**src/rtl/seq_mult_param.sv**
```systemverilog
// seq_mult_param: iterative shift-add multiplier, one multiplier bit per clock.
// Signed or unsigned operands; product is held until the next completion.
module seq_mult_param #(
  parameter int WIDTH = 32,
  parameter int CNT_W = $clog2(WIDTH+1)
) (
  input  logic               clk,
  input  logic               rst_n,
  input  logic               start,
  input  logic               signed_mode,
  input  logic [WIDTH-1:0]   a,
  input  logic [WIDTH-1:0]   x,
  output logic               busy,
  output logic               done,
  output logic [2*WIDTH-1:0] product
);

  typedef enum logic {IDLE, RUN} state_e;

  state_e               state_q;
  logic [2*WIDTH:0]     acc_q;
  logic [2*WIDTH:0]     acc_d;
  logic [WIDTH:0]       a_q;
  logic                 sm_q;
  logic [CNT_W-1:0]     cnt_q;
  logic                 busy_q;
  logic                 done_q;
  logic [2*WIDTH-1:0]   prod_q;

  logic                 last;
  logic [WIDTH+1:0]     hi_ext;
  logic [WIDTH+1:0]     a_ext;
  logic [WIDTH+1:0]     sum;

  // One guard bit above the WIDTH+1 partial sum keeps the bit shifted
  // back in exact for both modes (sign in signed, carry in unsigned).
  always_comb begin
    last   = (cnt_q == CNT_W'(WIDTH));
    hi_ext = {sm_q & acc_q[2*WIDTH], acc_q[2*WIDTH:WIDTH]};
    a_ext  = {sm_q & a_q[WIDTH], a_q};
    sum    = hi_ext;
    if (acc_q[0]) begin
      if (last && sm_q) sum = hi_ext - a_ext;
      else              sum = hi_ext + a_ext;
    end
    acc_d  = {sum, acc_q[WIDTH-1:1]};
  end

  always_ff @(posedge clk) begin
    if (!rst_n) begin
      state_q <= IDLE;
      acc_q   <= '0;
      a_q     <= '0;
      sm_q    <= 1'b0;
      cnt_q   <= '0;
      busy_q  <= 1'b0;
      done_q  <= 1'b0;
      prod_q  <= '0;
    end else begin
      done_q <= 1'b0;
      unique case (state_q)
        IDLE: begin
          if (start) begin
            a_q     <= signed_mode ? {a[WIDTH-1], a}
                                   : {1'b0, a};
            sm_q    <= signed_mode;
            acc_q   <= {{(WIDTH+1){1'b0}}, x};
            cnt_q   <= CNT_W'(1);
            busy_q  <= 1'b1;
            state_q <= RUN;
          end
        end
        RUN: begin
          acc_q <= acc_d;
          if (last) begin
            prod_q  <= acc_d[2*WIDTH-1:0];
            done_q  <= 1'b1;
            busy_q  <= 1'b0;
            state_q <= IDLE;
          end else begin
            cnt_q <= cnt_q + CNT_W'(1);
          end
        end
        default: state_q <= IDLE;
      endcase
    end
  end

  assign busy    = busy_q;
  assign done    = done_q;
  assign product = prod_q;

endmodule

```
**config.mk**
```make
export PLATFORM = ihp-sg13g2
export DESIGN_NAME = seq_mult_param
export DESIGN_NICKNAME = d
export VERILOG_FILES = /design/src/rtl/seq_mult_param.sv
export SDC_FILE = /design/constraint.sdc
export NUM_CORES = 1
export LEC_CHECK = 0
export BUFFER_PORTS_ARGS = -buffer_cell sg13g2_buf_2
export CORE_AREA = 24 24 293 349
export CTS_BUF_LIST = sg13g2_buf_16
export DETAILED_ROUTE_END_ITERATION = 8
export DIE_AREA = 0 0 317 373
export HOLD_SLACK_MARGIN = 0.1
export SETUP_SLACK_MARGIN = 0.05
export SYNTH_ARGS = -nofsm -noshare
export SYNTH_HDL_FRONTEND = slang
export SYNTH_SLANG_ARGS = --single-unit
export TNS_END_PERCENT = 50
```
**constraint.sdc**
```tcl
create_clock -name clk -period 3.1 [get_ports clk]
set_input_delay 0.31 -clock clk [delete_from_list [all_inputs] [get_ports clk]]
set_output_delay 0.31 -clock clk [all_outputs]
set_load 0.01 [all_outputs]
```
## Word level (Yosys, flattened, before mapping)

Index checks and enable logic that the tools add are counted.

| cells by class | value |
|---|---|
| reduce and logical (&&, ||, !) cells | 6 |
| eq/ne operators | 4 |
| bitwise gates (word level) | 3 |
| multiplexer cells | 15 |
| add/sub/neg operators | 3 |

Operator list:

| kind | count |
|---|---|
| case mux 65 bit (2 select lines) | 1 |
| 2-to-1 mux 34 bit | 2 |
| 2-to-1 mux 65 bit | 1 |
| adder 34 bit | 1 |
| subtractor 34 bit | 1 |
| 2-to-1 mux 33 bit | 1 |
| 2-to-1 mux 6 bit | 2 |
| case mux 6 bit (2 select lines) | 1 |
| AND reduction 2 bit | 5 |
| adder 6 x 1 -> 6 bit (second input constant) | 1 |
| == test 6 bit (second input constant) | 1 |
| 2-to-1 mux 1 bit | 5 |
| != test 2 bit (second input constant) | 2 |
| case mux 1 bit (2 select lines) | 2 |
| AND 1 bit | 2 |
| != test 2 x 1 -> 1 bit (second input constant) | 1 |
| logical AND 1 bit | 1 |
| NOT 1 bit | 1 |

| word-level totals | value |
|---|---|
| flip-flop bits (word level) | 172 |
| logic and storage cells | 39 |
| input port bits | 68 |

## Logic depth before layout (Yosys ltp)

Gate-level depths: netlist of the first run.

| logic depth | value |
|---|---|
| word-level depth | 5 |
| mapped depth | 22 |

## Worst setup path after synthesis of the first run

No wires, ideal clock.

| path | value |
|---|---|
| kind | register -> register |
| start | register a_q[3] |
| end | register acc_q[64] |
| slack | 0.196 ns |
| data arrival time | 2.782 ns |
| data required time | 2.978 ns |
| period minus slack after synthesis | 2.904 ns |
| cell stages (with the launch flop) | 21 |
| cell sequence | dfrbpq_1 buf_8 or4_1 buf_4 or4_1 buf_4 nor3_1 mux2_1 nor4_1 a21oi_1 nor4_2 a22oi_1 buf_4 o21ai_1 and3_1 buf_8 nor3_2 or4_1 and2_1 nor4_2 o21ai_1 |

| between the ends | value |
|---|---|
| cells in the longest elaborated chain, start to end | 4 |
| elaborated cells between the ends (all ways) | 5 |
| those cells by class | add/sub: 2; mux: 3 |

RTL lines:

| item | RTL line | text |
|---|---|---|
| start, declared | 23 | `logic [WIDTH:0] a_q;` |
| start signal, assigned | 64 | `a_q <= signed_mode ? {a[WIDTH-1], a}` |
| adder 34 bit or subtractor 34 bit (tied branches) | 44, 43 |  |
| 2-to-1 mux 34 bit (*) | 43 | `if (last && sm_q) sum = hi_ext - a_ext;` |
| 2-to-1 mux 34 bit (*) | 42 | `if (acc_q[0]) begin` |
| case mux 65 bit (2 select lines) (*) | 61 | `unique case (state_q)` |
| end signal, assigned | 67 | `acc_q <= {{(WIDTH+1){1'b0}}, x};` |
| end, declared | 21 | `logic [2*WIDTH:0] acc_q;` |

Every way passes the cells marked *; elsewhere a longest branch is shown, timed or not.
A chain may end at the register's enable or synchronous reset.

## Worst setup path in the final report of the first run

| path | value |
|---|---|
| start | register a_q[3] |
| end | register acc_q[61] |

The elaborated chain is that of the path after synthesis.

==> results of run 1 <==
==> placed cells by master (no fill, tap or decap), types with 18 or more instances in the layout <==
| master | synthesis | routed |
|---|---|---|
| a22oi_1 | 74 | 74 |
| xor2_1 | 21 | 21 |
| and2_1 | 29 | 29 |
| nor2_1 | 95 | 93 |
| xnor2_1 | 72 | 72 |
| nand2_1 | 187 | 186 |
| buf_16 | 0 | 49 |
| a21oi_1 | 151 | 150 |
| nand3_1 | 46 | 46 |
| inv_1 | 94 | 106 |
| tiehi | 1 | 172 |
| dfrbpq_1 | 172 | 167 |
| mux2_1 | 38 | 38 |
| o21ai_1 | 116 | 116 |
| buf_1 | 115 | 174 |
| a221oi_1 | 18 | 18 |
| buf_2 | 16 | 149 |
| nor3_1 | 45 | 39 |
| a21o_1 | 22 | 22 |
==> layout make-up <==
cell class	count	area, um^2
fillers	5834	60600
multi-input cells	1039	10500
repair buffers	329	2730
clock inverters	12	65.3
inverters	94	512
tie cells	172	1250
clock buffers	49	2220
flip-flops and latches	172	8440
==> tightest hold or removal path: stages <==
cell and delay, ns:
buf_2 0.06, nand2_1 0.03, a21oi_1 0.05
==> power groups by stage <==
stage                     clock network, mW  registers, mW  logic, mW
after floorplan                           0           3.12      0.480
after global placement                    0           3.14      0.605
after detailed placement                  0           3.14      0.617
after CTS                              3.25           3.12      0.625
after global routing                   3.35           3.13      0.743
final                                  3.20           3.12      0.675
==> metal layers <==
metal,wire length [um],up-vias,part of all wire
Metal5,42,-,0.00083
Metal4,2100,4,0.042
Metal3,24200,340,0.48
Metal2,23900,4982,0.48
Metal1,-,5732,-
==> worst paths after layout <==
| kind | slack [ns] | cells after the start | endpoint |
|---|---|---|---|
| hold / removal | 0.19 | 3 | a_q[30] |
| hold reg to reg | 0.29 | 2 | product[61] |
| setup / recovery | 0.1 | 20 | acc_q[61] |
| setup reg to reg | 0.1 | 20 | acc_q[61] |
==> through the flow <==
step,cell area [um^2],hold WS [ns],util,TNS [ns],setup WS (ns)
floorplan,21800,0.283,-,0,0.196
global placement,22900,0.275,0.265,0,0.136
detailed placement,22900,0.280,0.265,0,0.0174
CTS,25300,0.146,0.293,0,0.0654
global route,25800,0.160,0.298,-0.222,-0.0810
finish,25800,0.190,0.298,0,0.0972
==> timing repair <==
| item | in CTS | in global routing |
|---|---|---|
| pin swaps | 8 | 55 |
| setup endpoints to repair | 7 | 28 |
| endpoints found under the hold margin | 0 | 0 |
| setup buffers | 6 | 43 |
| resized for setup | 6 | 32 |
| hold buffers | 0 | 0 |
| cloned | 0 | 0 |
==> state kept, by name, indices dropped and copies added (netlist names) <==
name and count:
cnt_q 6, product 64, acc_q 65, sm_q 1
done 1, busy 1, a_q 33, state_q 1
==> cell families after synthesis <==
kind of cell	after synthesis	share of synthesized area
other	1	0.000353
AND/OR/NAND/NOR	527	0.225
AO/OA/AOI/OAI	381	0.183
multiplexers	38	0.0336
XOR/XNOR	93	0.0657
buffers and inverters	237	0.0824
flip-flops	172	0.410
==> results.tsv, run 1 <==
stage	metric	value	unit
clocking	Clock Path Buffers	3	
power_and_ir_drop	Max IR drop VDD	25200	uV
clocking	clk sink count	172	
clocking	CTS H-tree depth	5	
placed_design	Inst Count DP	1757	
sta	RSZ-0062 raised after global routing	true	
floorplan	core outline area	86400	um^2
power_and_ir_drop	static leakage	3910	nW
clocking	TritonCTS clock tree	done	
yosys	sequential area share after synthesis	0.410	
global_route	gr busiest metal	Metal2	
yosys	Yosys reg bits	172	
floorplan	Ports	134	
drt	initial drt markers	581	
global_route	GR Metal2 Demand/Resource	0.122	
status	outcome	finished, violations left	
placed_design	GPL Wtd Cong	0.517	
yosys	Mapped Cells	1449	
setup_path	WP data required	3.26	ns
sta	min Tclk post-route	3.00	ns
drt	Remaining DRCs	0	
sta	measured slew at the worst slew-check pin	0.414	ns
job	Max Cap Violations	0	
yosys	Yosys top cell area share	0.410	
yosys	Warnings, synthesis	1	
sta	final hold viol count	0	
floorplan	Tapcell Cnt	0	
setup_path	Largest stage delay, worst path	0.28	ns
global_route	pin count of the biggest net entering global routing	17	
clocking	Skew-Pair Late Insertion Delay	0.30	ns
floorplan	Die Ht	373	um
setup_path	CP max FO	7	
setup_path	crit-path cells	or4_1, buf_2, nor3_2, buf_4, buf_1, a21oi_1, xnor2_1, xnor2_1, nand4_1, nor4_2, a22oi_1, o21ai_1, buf_2, nand3_1, buf_2, a221oi_1, nor3_2, a21oi_2, xnor2_1, o21ai_1	
sta	max-fanout violation count	1	
power_and_ir_drop	sequential group share of total power	0.446	
yosys	Synth top cells by count	187 x nand2_1, 172 x dfrbpq_1, 151 x a21oi_1	
power_and_ir_drop	Total Power	7.00	mW
global_route	gr ovfl total	0	
global_route	first-pass GRT wire length	75400	um
setup_path	Worst Path Buf+Inv	5	
yosys	Synth cell types	32	
sta	Tcrit/Tclk final	0.969	
status	failing checks	fanout limit	
setup_path	reg2reg start	a_q[3]	
layout	# diodes	0	
yosys	Synth Cell Area	20600	um^2
placed_design	dpl hpwl	39900	um
sta	Final Slew Violations	0	
layout	Area Overhead vs Synth	25.3	%
power_and_ir_drop	Gate power share	0.096	
setup_path	kind of end point of the critical path	register	
power_and_ir_drop	clock network power share	0.458	
yosys	mean post-synth cell area	14.2	um^2
setup_path	slowest CP cell	or4_1	
power_and_ir_drop	internal power	5.66	mW
drt	Vias	11058	
drt	Antenna Violating Nets Remaining	0	
sta	Layout Skew	0.00829	ns
power_and_ir_drop	switching part of the total power	0.192	
power_and_ir_drop	NetSw	1.34	mW
placed_design	IO buf count	133	
setup_path	Setup crit start	a_q[3]	
floorplan	Initial Utilization	0.238	
global_route	GR Util Metal3	0.0950	
floorplan	Die X	317	um
global_route	Metal4 Use GR	0.00377	
yosys	count leader, synth	nand2_1	
clocking	Clock Tree Root	buf_16	
sta	f_max	333	MHz
sta	Relative slew margins	0.835	
worst_hold_path	hold wc startpoint	a[30]	
yosys	dominant synthesized flop cell	dfrbpq_1	
floorplan	num rows	85	
global_route	total global-route track usage	0.0544	
layout	Finished Layout Cells	1867	
drt	drt wl/cell	26.9	um
drt	Post-Route WL	50300	um
sta	setup violators final	0	
layout	number of nets in the layout	1925	
global_route	initial antenna violation count	0	
setup_path	crit path DAT	3.16	ns
clocking	Num CTS Buffers	49	
setup_path	Crit Path Category	register to register	
clocking	clock slew seen by the registers of the worst setup and hold paths	0.02	ns
global_route	vias in the first global route	10879	
floorplan	Die ar.	118000	um^2
setup_path	startpoint types	register	
yosys	Synth area leaders	dfrbpq_1 41%, a21oi_1 6.7%, nand2_1 6.6%	
setup_path	CP delay by family, top	simple AND/OR/NAND/NOR gates	
drt	vias per cell	5.92	
drt	drt first pass iters	5	
power_and_ir_drop	PD cells	272	nW/um^2
layout	share of layout cells above drive strength 1	0.126	
worst_hold_path	HP Class	primary input to register	
yosys	area leader, netlist	dfrbpq_1	
(Power assumes the default switching activity.)
==> run 2, diff against run 1 <==
Settings changed: ABC_AREA set to 1, CORE_AREA 24 24 293 349 to 24 24 271 323, DIE_AREA 0 0 317 373 to 0 0 295 347.
==> run 2 against run 1 <==
Effect of this change:
- the run ends with fanout limit, setup timing unresolved
- fmax fell by 15%
- synthesized area fell by 16%
- cell count is 1.8% higher
- hold slack got worse by 0.011 ns
- register-to-register slack worse by 0.53 ns
- critical path depth grew 25
- critical path type unchanged
- critical endpoint is now cnt_q[1]
- largest power group unchanged
==> results.tsv, run 2 <==
stage	metric	value	unit	change
sta	Tcrit/Tclk final	1.14		was 0.969
yosys	compound-gate portion of the synthesized area	0.160		was 0.183
yosys	xor and xnor fraction of the mapped netlist area	0.0452		was 0.0657
sta	Relative slew margins	0.824		was 0.835
worst_hold_path	hold wc startpoint	a[22]		was a[30]
sta	final setup margin	-0.432	ns	was 0.0972 ns
floorplan	Die ar.	102000	um^2	was 118000 um^2
power_and_ir_drop	Max IR drop VDD	4930	uV	was 25200 uV
global_route	initial antenna violation count	0		unchanged
sta	TNS Setup	-5.34	ns	was 0 ns
layout	Final Util	0.340		was 0.298
setup_path	Crit path top cell by count	buf_1		
yosys	Yosys top cell area share	0.486		was 0.410
power_and_ir_drop	switching part of the total power	0.190		was 0.192
layout	FILL cells	4817		was 5834
drt	uppermost layer routed	Metal4		was Metal5
status	failing checks	fanout limit, setup timing		was fanout limit
layout	number of flip-flops in the largest register	65		unchanged
yosys	post-synthesis simple-gate area fraction	0.233		was 0.225
sta	Layout Skew	0.0192	ns	was 0.00829 ns
clocking	clock slew seen by the registers of the worst setup and hold paths	0.02	ns	about the same
drt	Vias	9968		was 11058
power_and_ir_drop	sequential group share of total power	0.450		was 0.446
placed_design	worst slack, placed	-0.363	ns	was 0.0174 ns
setup_path	r2r endpoint	cnt_q[1]		was acc_q[61]
power_and_ir_drop	Gate power share	0.091		was 0.096
setup_path	Setup crit end	cnt_q[1]		was acc_q[61]
floorplan	num rows	78		was 85
power_and_ir_drop	internal power	5.66	mW	about the same
sta	measured slew at the worst slew-check pin	0.441	ns	was 0.414 ns
drt	Metal3 WL post-DR	18400	um	was 24200 um
sta	f_max	283	MHz	was 333 MHz
floorplan	Ports	134		unchanged
global_route	pin count of the biggest net entering global routing	17		unchanged
placed_design	Inst Count DP	1688		was 1757
clocking	CTS H-tree depth	5		unchanged
sta	max-fanout violation count	1		unchanged
worst_hold_path	HP Class	primary input to register		unchanged
sta	final hold viol count	0		unchanged
layout	share of layout cells above drive strength 1	0.172		was 0.126
status	outcome	finished, violations left		unchanged
power_and_ir_drop	NetSw	1.33	mW	was 1.34 mW
setup_path	WP data required	3.26	ns	about the same
drt	drt first pass iters	5		unchanged
clocking	TritonCTS clock tree	done		unchanged
floorplan	Initial Utilization	0.238		about the same
yosys	Synth area leaders	dfrbpq_1 49%, nand2_1 9.2%, a21oi_1 7.1%		was dfrbpq_1 41%, a21oi_1 6.7%, nand2_1 6.6%
layout	most frequent cells in the layout	355 x buf_1, 184 x nand2_1, 172 x tiehi		was 186 x nand2_1, 174 x buf_1, 172 x tiehi
yosys	Warnings, synthesis	1		unchanged
setup_path	kind of end point of the critical path	register		unchanged
drt	initial drt markers	533		was 581
yosys	Synth Cell Area	17300	um^2	was 20600 um^2
drt	Remaining DRCs	0		unchanged
drt	drt wl/cell	23.8	um	was 26.9 um
yosys	Mapped Cells	1227		was 1449
setup_path	Crit Path Category	register to register		unchanged
setup_path	Setup crit start	cnt_q[0]		was a_q[3]
layout	Finished Layout Cells	1900		was 1867
sta	Hold WS	0.179	ns	was 0.190 ns
layout	Area Overhead vs Synth	42.6	%	was 25.3%
clocking	Post-CTS Hold Fix Bufs	0		unchanged
drt	Metal4 wire len	2470	um	was 2100 um
setup_path	Largest stage delay, worst path	0.20	ns	was 0.28 ns
clocking	Num CTS Buffers	49		unchanged
yosys	Synth top cells by count	220 x nand2_1, 172 x dfrbpq_1, 139 x inv_1		was 187 x nand2_1, 172 x dfrbpq_1, 151 x a21oi_1
yosys	main combinational cell family by area after synthesis	simple AND/OR/NAND/NOR gates		unchanged
floorplan	Die X	295	um	was 317 um
setup_path	crit path DAT	3.69	ns	was 3.16 ns
setup_path	Reg2Reg Depth	45		was 20
floorplan	Die Ht	347	um	was 373 um
layout	number of nets in the layout	1958		was 1925
drt	vias per cell	5.25		was 5.92
power_and_ir_drop	clock network power share	0.459		was 0.458
placed_design	dpl cell area	20900	um^2	was 22900 um^2
power_and_ir_drop	PD cells	283	nW/um^2	was 272 nW/um^2
setup_path	startpoint types	register		unchanged
drt	Antenna Violating Nets Remaining	0		unchanged
placed_design	IO buf count	133		unchanged
sta	RSZ-0062 raised after global routing	true		unchanged
yosys	Synth cell types	32		unchanged
layout	# diodes	0		unchanged
clocking	Clock Tree Root	buf_16		unchanged
global_route	first-pass GRT wire length	70600	um	was 75400 um
floorplan	Tapcell Cnt	0		unchanged
setup_path	reg2reg start	cnt_q[0]		was a_q[3]
power_and_ir_drop	Total Power	6.99	mW	was 7.00 mW
yosys	Yosys reg bits	172		unchanged
sta	min Tclk post-route	3.53	ns	was 3.00 ns
global_route	vias in the first global route	10272		was 10879
layout	finished layout cell area	24700	um^2	was 25800 um^2
power_and_ir_drop	static leakage	3130	nW	was 3910 nW
yosys	mean post-synth cell area	14.1	um^2	was 14.2 um^2
layout	commonest non-fill, non-tap cell in the layout	buf_1		was nand2_1
setup_path	CP max FO	2		was 7
yosys	count leader, synth	nand2_1		unchanged
clocking	clk sink count	172		unchanged
clocking	Clock Path Buffers	3		unchanged
global_route	gr ovfl total	0		unchanged
placed_design	GPL Wtd Cong	0.495		was 0.517
layout	Biggest register	acc_q		unchanged
yosys	dominant synthesized flop cell	dfrbpq_1		unchanged
setup_path	slowest CP cell	dfrbpq_2		was or4_1
drt	Metal2 Routed Length	24500	um	was 23900 um
global_route	total global-route track usage	0.0601		was 0.0544
placed_design	dpl hpwl	32900	um	was 39900 um
yosys	area leader, netlist	dfrbpq_1		unchanged
sta	Final Slew Violations	0		unchanged
clocking	Skew-Pair Late Insertion Delay	0.30	ns	about the same
yosys	sequential area share after synthesis	0.486		was 0.410
sta	setup violators final	21		was 0
floorplan	core outline area	72700	um^2	was 86400 um^2
job	Max Cap Violations	0		unchanged
drt	Post-Route WL	45300	um	was 50300 um
setup_path	setup slack, reg-to-reg	-0.43	ns	was 0.1 ns
yosys	proportion of synthesized area in mux cells	0		was 0.0336
## run 2: power groups by stage
stage,Combinational (mW),Sequential [mW],Clock (mW)
global route,0.712,3.15,3.36
finish,0.638,3.15,3.21
global placement,0.512,3.16,0
detailed placement,0.524,3.16,0
floorplan,0.341,3.15,0
CTS,0.604,3.14,3.25
## run 2: how the worst min path moves through the flow
| stage | depth (start not counted) | to |
|---|---|---|
| 3_5_place_dp | 2 | product[44] |
| 6_report | 3 | a_q[22] |
| 5_1_grt | 3 | a_q[26] |
| 3_3_place_gp | 2 | product[40] |
| 2_1_floorplan | 2 | cnt_q[5] |
| 4_1_cts | 3 | a_q[22] |
## run 2: cell type report
type                    count  area, um^2  area share
flip-flops and latches    172        8430       0.341
tie cells                 172        1250      0.0505
repair buffers            503        3980       0.161
clock inverters            12        65.3     0.00264
multi-input cells         844        7910       0.320
inverters                 148         853      0.0345
clock buffers              49        2220      0.0900
## run 2: critical path, delay by kind of cell, from the launching register on
family,cells,cell delay (ns)
AND/OR/NAND/NOR,2,0.14
AO/OA/AOI/OAI,1,0.09
buffers and inverters,42,2.96
flip-flops,1,0.20
## run 2: cells by family after synthesis
group | count (synthesis)
AND/OR/NAND/NOR | 499
AO/OA/AOI/OAI | 291
XOR/XNOR | 54
buffers and inverters | 210
other | 1
flip-flops | 172
## run 2: repair_timing
item | CTS | global route
setup endpoints to repair | 17 | 45
gates resized for setup | 52 | 45
pin swaps | 22 | 31
setup buffers | 241 | 22
## run 2: layer usage
layer	vias to the layer above	track usage
Metal3	303	0.0869
Metal5	-	0
Metal2	4421	0.154
Metal4	0	0.00664
Metal1	5244	-
==> run 3, diff against run 2 <==
Clock period 3.1 ns to 4.4 ns, I/O delays scaled along.
==> run 3 against run 2 <==
Effect of this change:
- core utilization decreased by 3.4 points
- via count decreased by 13%
- power decreased by 31%
- the flow finishes with violations (fanout limit)
- worst setup slack improved by 1.0 ns
- sequential cell count unchanged
- critical endpoint is now product[63]
- first-iteration DRC count decreased by 19%
==> results.tsv, run 3 (synthesis gave the netlist of run 2 again) <==
stage	metric	value	unit	change
status	outcome	finished, violations left		unchanged
status	failing checks	fanout limit		was fanout limit, setup timing
placed_design	Inst Count DP	1552		was 1688
clocking	Post CTS Setup Buffer Count	0		was 241
clocking	Clock Tree Root	buf_16		unchanged
drt	Remaining DRCs	0		unchanged
drt	Post-Route WL	39800	um	was 45300 um
clocking	Post-CTS Hold Fix Bufs	0		unchanged
clocking	TritonCTS clock tree	done		unchanged
layout	number of flip-flops in the largest register	65		unchanged
sta	Layout Skew	0.0286	ns	was 0.0192 ns
clocking	Clock Path Buffers	3		unchanged
placed_design	dpl hpwl	31900	um	was 32900 um
worst_hold_path	HP Class	register to register		was primary input to register
clocking	Num CTS Buffers	49		unchanged
setup_path	Largest stage delay, worst path	0.19	ns	was 0.20 ns
sta	measured slew at the worst slew-check pin	0.483	ns	was 0.441 ns
layout	FILL cells	4924		was 4817
power_and_ir_drop	PD cells	217	nW/um^2	was 283 nW/um^2
sta	TNS Setup	0	ns	was -5.34 ns
global_route	pin count of the biggest net entering global routing	17		unchanged
drt	Antenna Violating Nets Remaining	0		unchanged
setup_path	Crit path top cell by count	nand2_1		was buf_1
power_and_ir_drop	static leakage	3260	nW	was 3130 nW
sta	min Tclk post-route	3.81	ns	was 3.53 ns
setup_path	WP data required	4.56	ns	was 3.26 ns
floorplan	Die ar.	102000	um^2	unchanged
layout	Biggest register	acc_q		unchanged
layout	number of nets in the layout	1673		was 1958
power_and_ir_drop	Max IR drop VDD	3050	uV	was 4930 uV
drt	Vias	8644		was 9968
placed_design	dpl cell area	19900	um^2	was 20900 um^2
global_route	vias in the first global route	8810		was 10272
clocking	clock slew seen by the registers of the worst setup and hold paths	0.02	ns	about the same
sta	Relative slew margins	0.807		was 0.824
setup_path	Worst Path Buf+Inv	4		was 42
layout	register area	8430	um^2	about the same
clocking	Post-CTS Resized	0		was 52
layout	commonest non-fill, non-tap cell in the layout	nand2_1		was buf_1
floorplan	Tapcell Cnt	0		unchanged
clocking	clk sink count	172		unchanged
setup_path	startpoint types	register		unchanged
sta	Final Slew Violations	0		unchanged
layout	Finished Layout Cells	1615		was 1900
drt	initial drt markers	430		was 533
layout	footprint of the multi-input gates	7590	um^2	was 7910 um^2
floorplan	Ports	134		unchanged
global_route	first-pass GRT wire length	60600	um	was 70600 um
layout	Area Overhead vs Synth	28.2	%	was 42.6%
floorplan	core outline area	72700	um^2	unchanged
setup_path	CP delay by family, top	simple AND/OR/NAND/NOR gates		was buffers and inverters
setup_path	slowest CP cell	buf_1		was dfrbpq_2
layout	# diodes	0		unchanged
setup_path	CP max FO	7		was 2
drt	drt wl/cell	24.7	um	was 23.8 um
floorplan	num rows	78		unchanged
setup_path	crit path DAT	3.96	ns	was 3.69 ns
sta	Hold WS	0.282	ns	was 0.179 ns
global_route	gr ovfl total	0		unchanged
placed_design	GPL Wtd Cong	0.495		about the same
setup_path	Crit Path Category	register to register		unchanged
global_route	initial antenna violation count	0		unchanged
job	Max Cap Violations	0		unchanged
sta	setup violators final	0		was 21
clocking	CTS H-tree depth	5		unchanged
sta	final hold viol count	0		unchanged
sta	Tcrit/Tclk final	0.865		was 1.14
global_route	total global-route track usage	0.0514		was 0.0601
sta	max-fanout violation count	1		unchanged
layout	finished layout cell area	22200	um^2	was 24700 um^2
drt	vias per cell	5.35		was 5.25
floorplan	Die Ht	347	um	unchanged
clocking	Skew-Pair Late Insertion Delay	0.31	ns	was 0.30 ns
layout	share of layout cells above drive strength 1	0.143		was 0.172
drt	drt first pass iters	5		unchanged
floorplan	Die X	295	um	unchanged
power_and_ir_drop	Total Power	4.82	mW	was 6.99 mW
setup_path	kind of end point of the critical path	register		unchanged
sta	f_max	263	MHz	was 283 MHz
placed_design	IO buf count	133		unchanged
sta	RSZ-0062 raised after global routing	false		was true
layout	most frequent cells in the layout	220 x nand2_1, 172 x dfrbpq_1, 172 x tiehi		was 355 x buf_1, 184 x nand2_1, 172 x tiehi
floorplan	Initial Utilization	0.238		unchanged
## run 3: cell count changes in the layout (fill, tap and decap cells not counted), moves of 9 or more
cell	previous run	this run
buf_1	355	84
nand2_1	184	220
nand2_2	53	17
a21oi_1	113	135
a21oi_2	24	2
buf_2	142	133
nor2_1	108	117
nor2_2	22	13
## run 3: power by group
part	internal (mW)	switching, mW	total [mW]
Sequential	2.19	0.0282	2.21
Clock	1.62	0.647	2.27
Combinational	0.119	0.215	0.334
## run 3: final timing paths
check,from,end,slack [ns],cells after the start
max,cnt_q[4],product[63],0.59,45
min,product[49],product[49],0.28,2
max reg2reg,cnt_q[4],product[63],0.59,45
min reg2reg,product[49],product[49],0.28,2
## run 3: through the flow
stage,util,setup slack (ns)
CTS,0.305,0.432
finish,0.306,0.592
detailed placement,0.274,0.446
floorplan,-,1.32
global placement,0.274,0.574
global route,0.306,0.0907
## run 3: final cells by class
class | count | share of cell area
tie cells | 172 | 0.0562
clock buffers | 49 | 0.100
flip-flops and latches | 172 | 0.379
inverters | 148 | 0.0378
repair buffers | 218 | 0.0824
multi-input cells | 844 | 0.342
clock inverters | 12 | 0.00294
## run 3: metal layers
layer | vias to the layer above | wire, um | share of wire | GRT usage
Metal1 | 4670 | - | - | -
Metal2 | 3835 | 21300 | 0.53 | 0.126
Metal3 | 139 | 17700 | 0.44 | 0.0832
Metal4 | 0 | 869 | 0.022 | 0
Metal5 | - | 0 | 0 | 0
## run 3: worst reg2reg max path: cells and delay by family, from the launching register on
kind | cells | stage delay [ns]
buffers and inverters | 4 | 0.39
DFF | 1 | 0.18
and+or+nand+nor | 39 | 2.90
AOI/OAI and AO/OA | 2 | 0.21
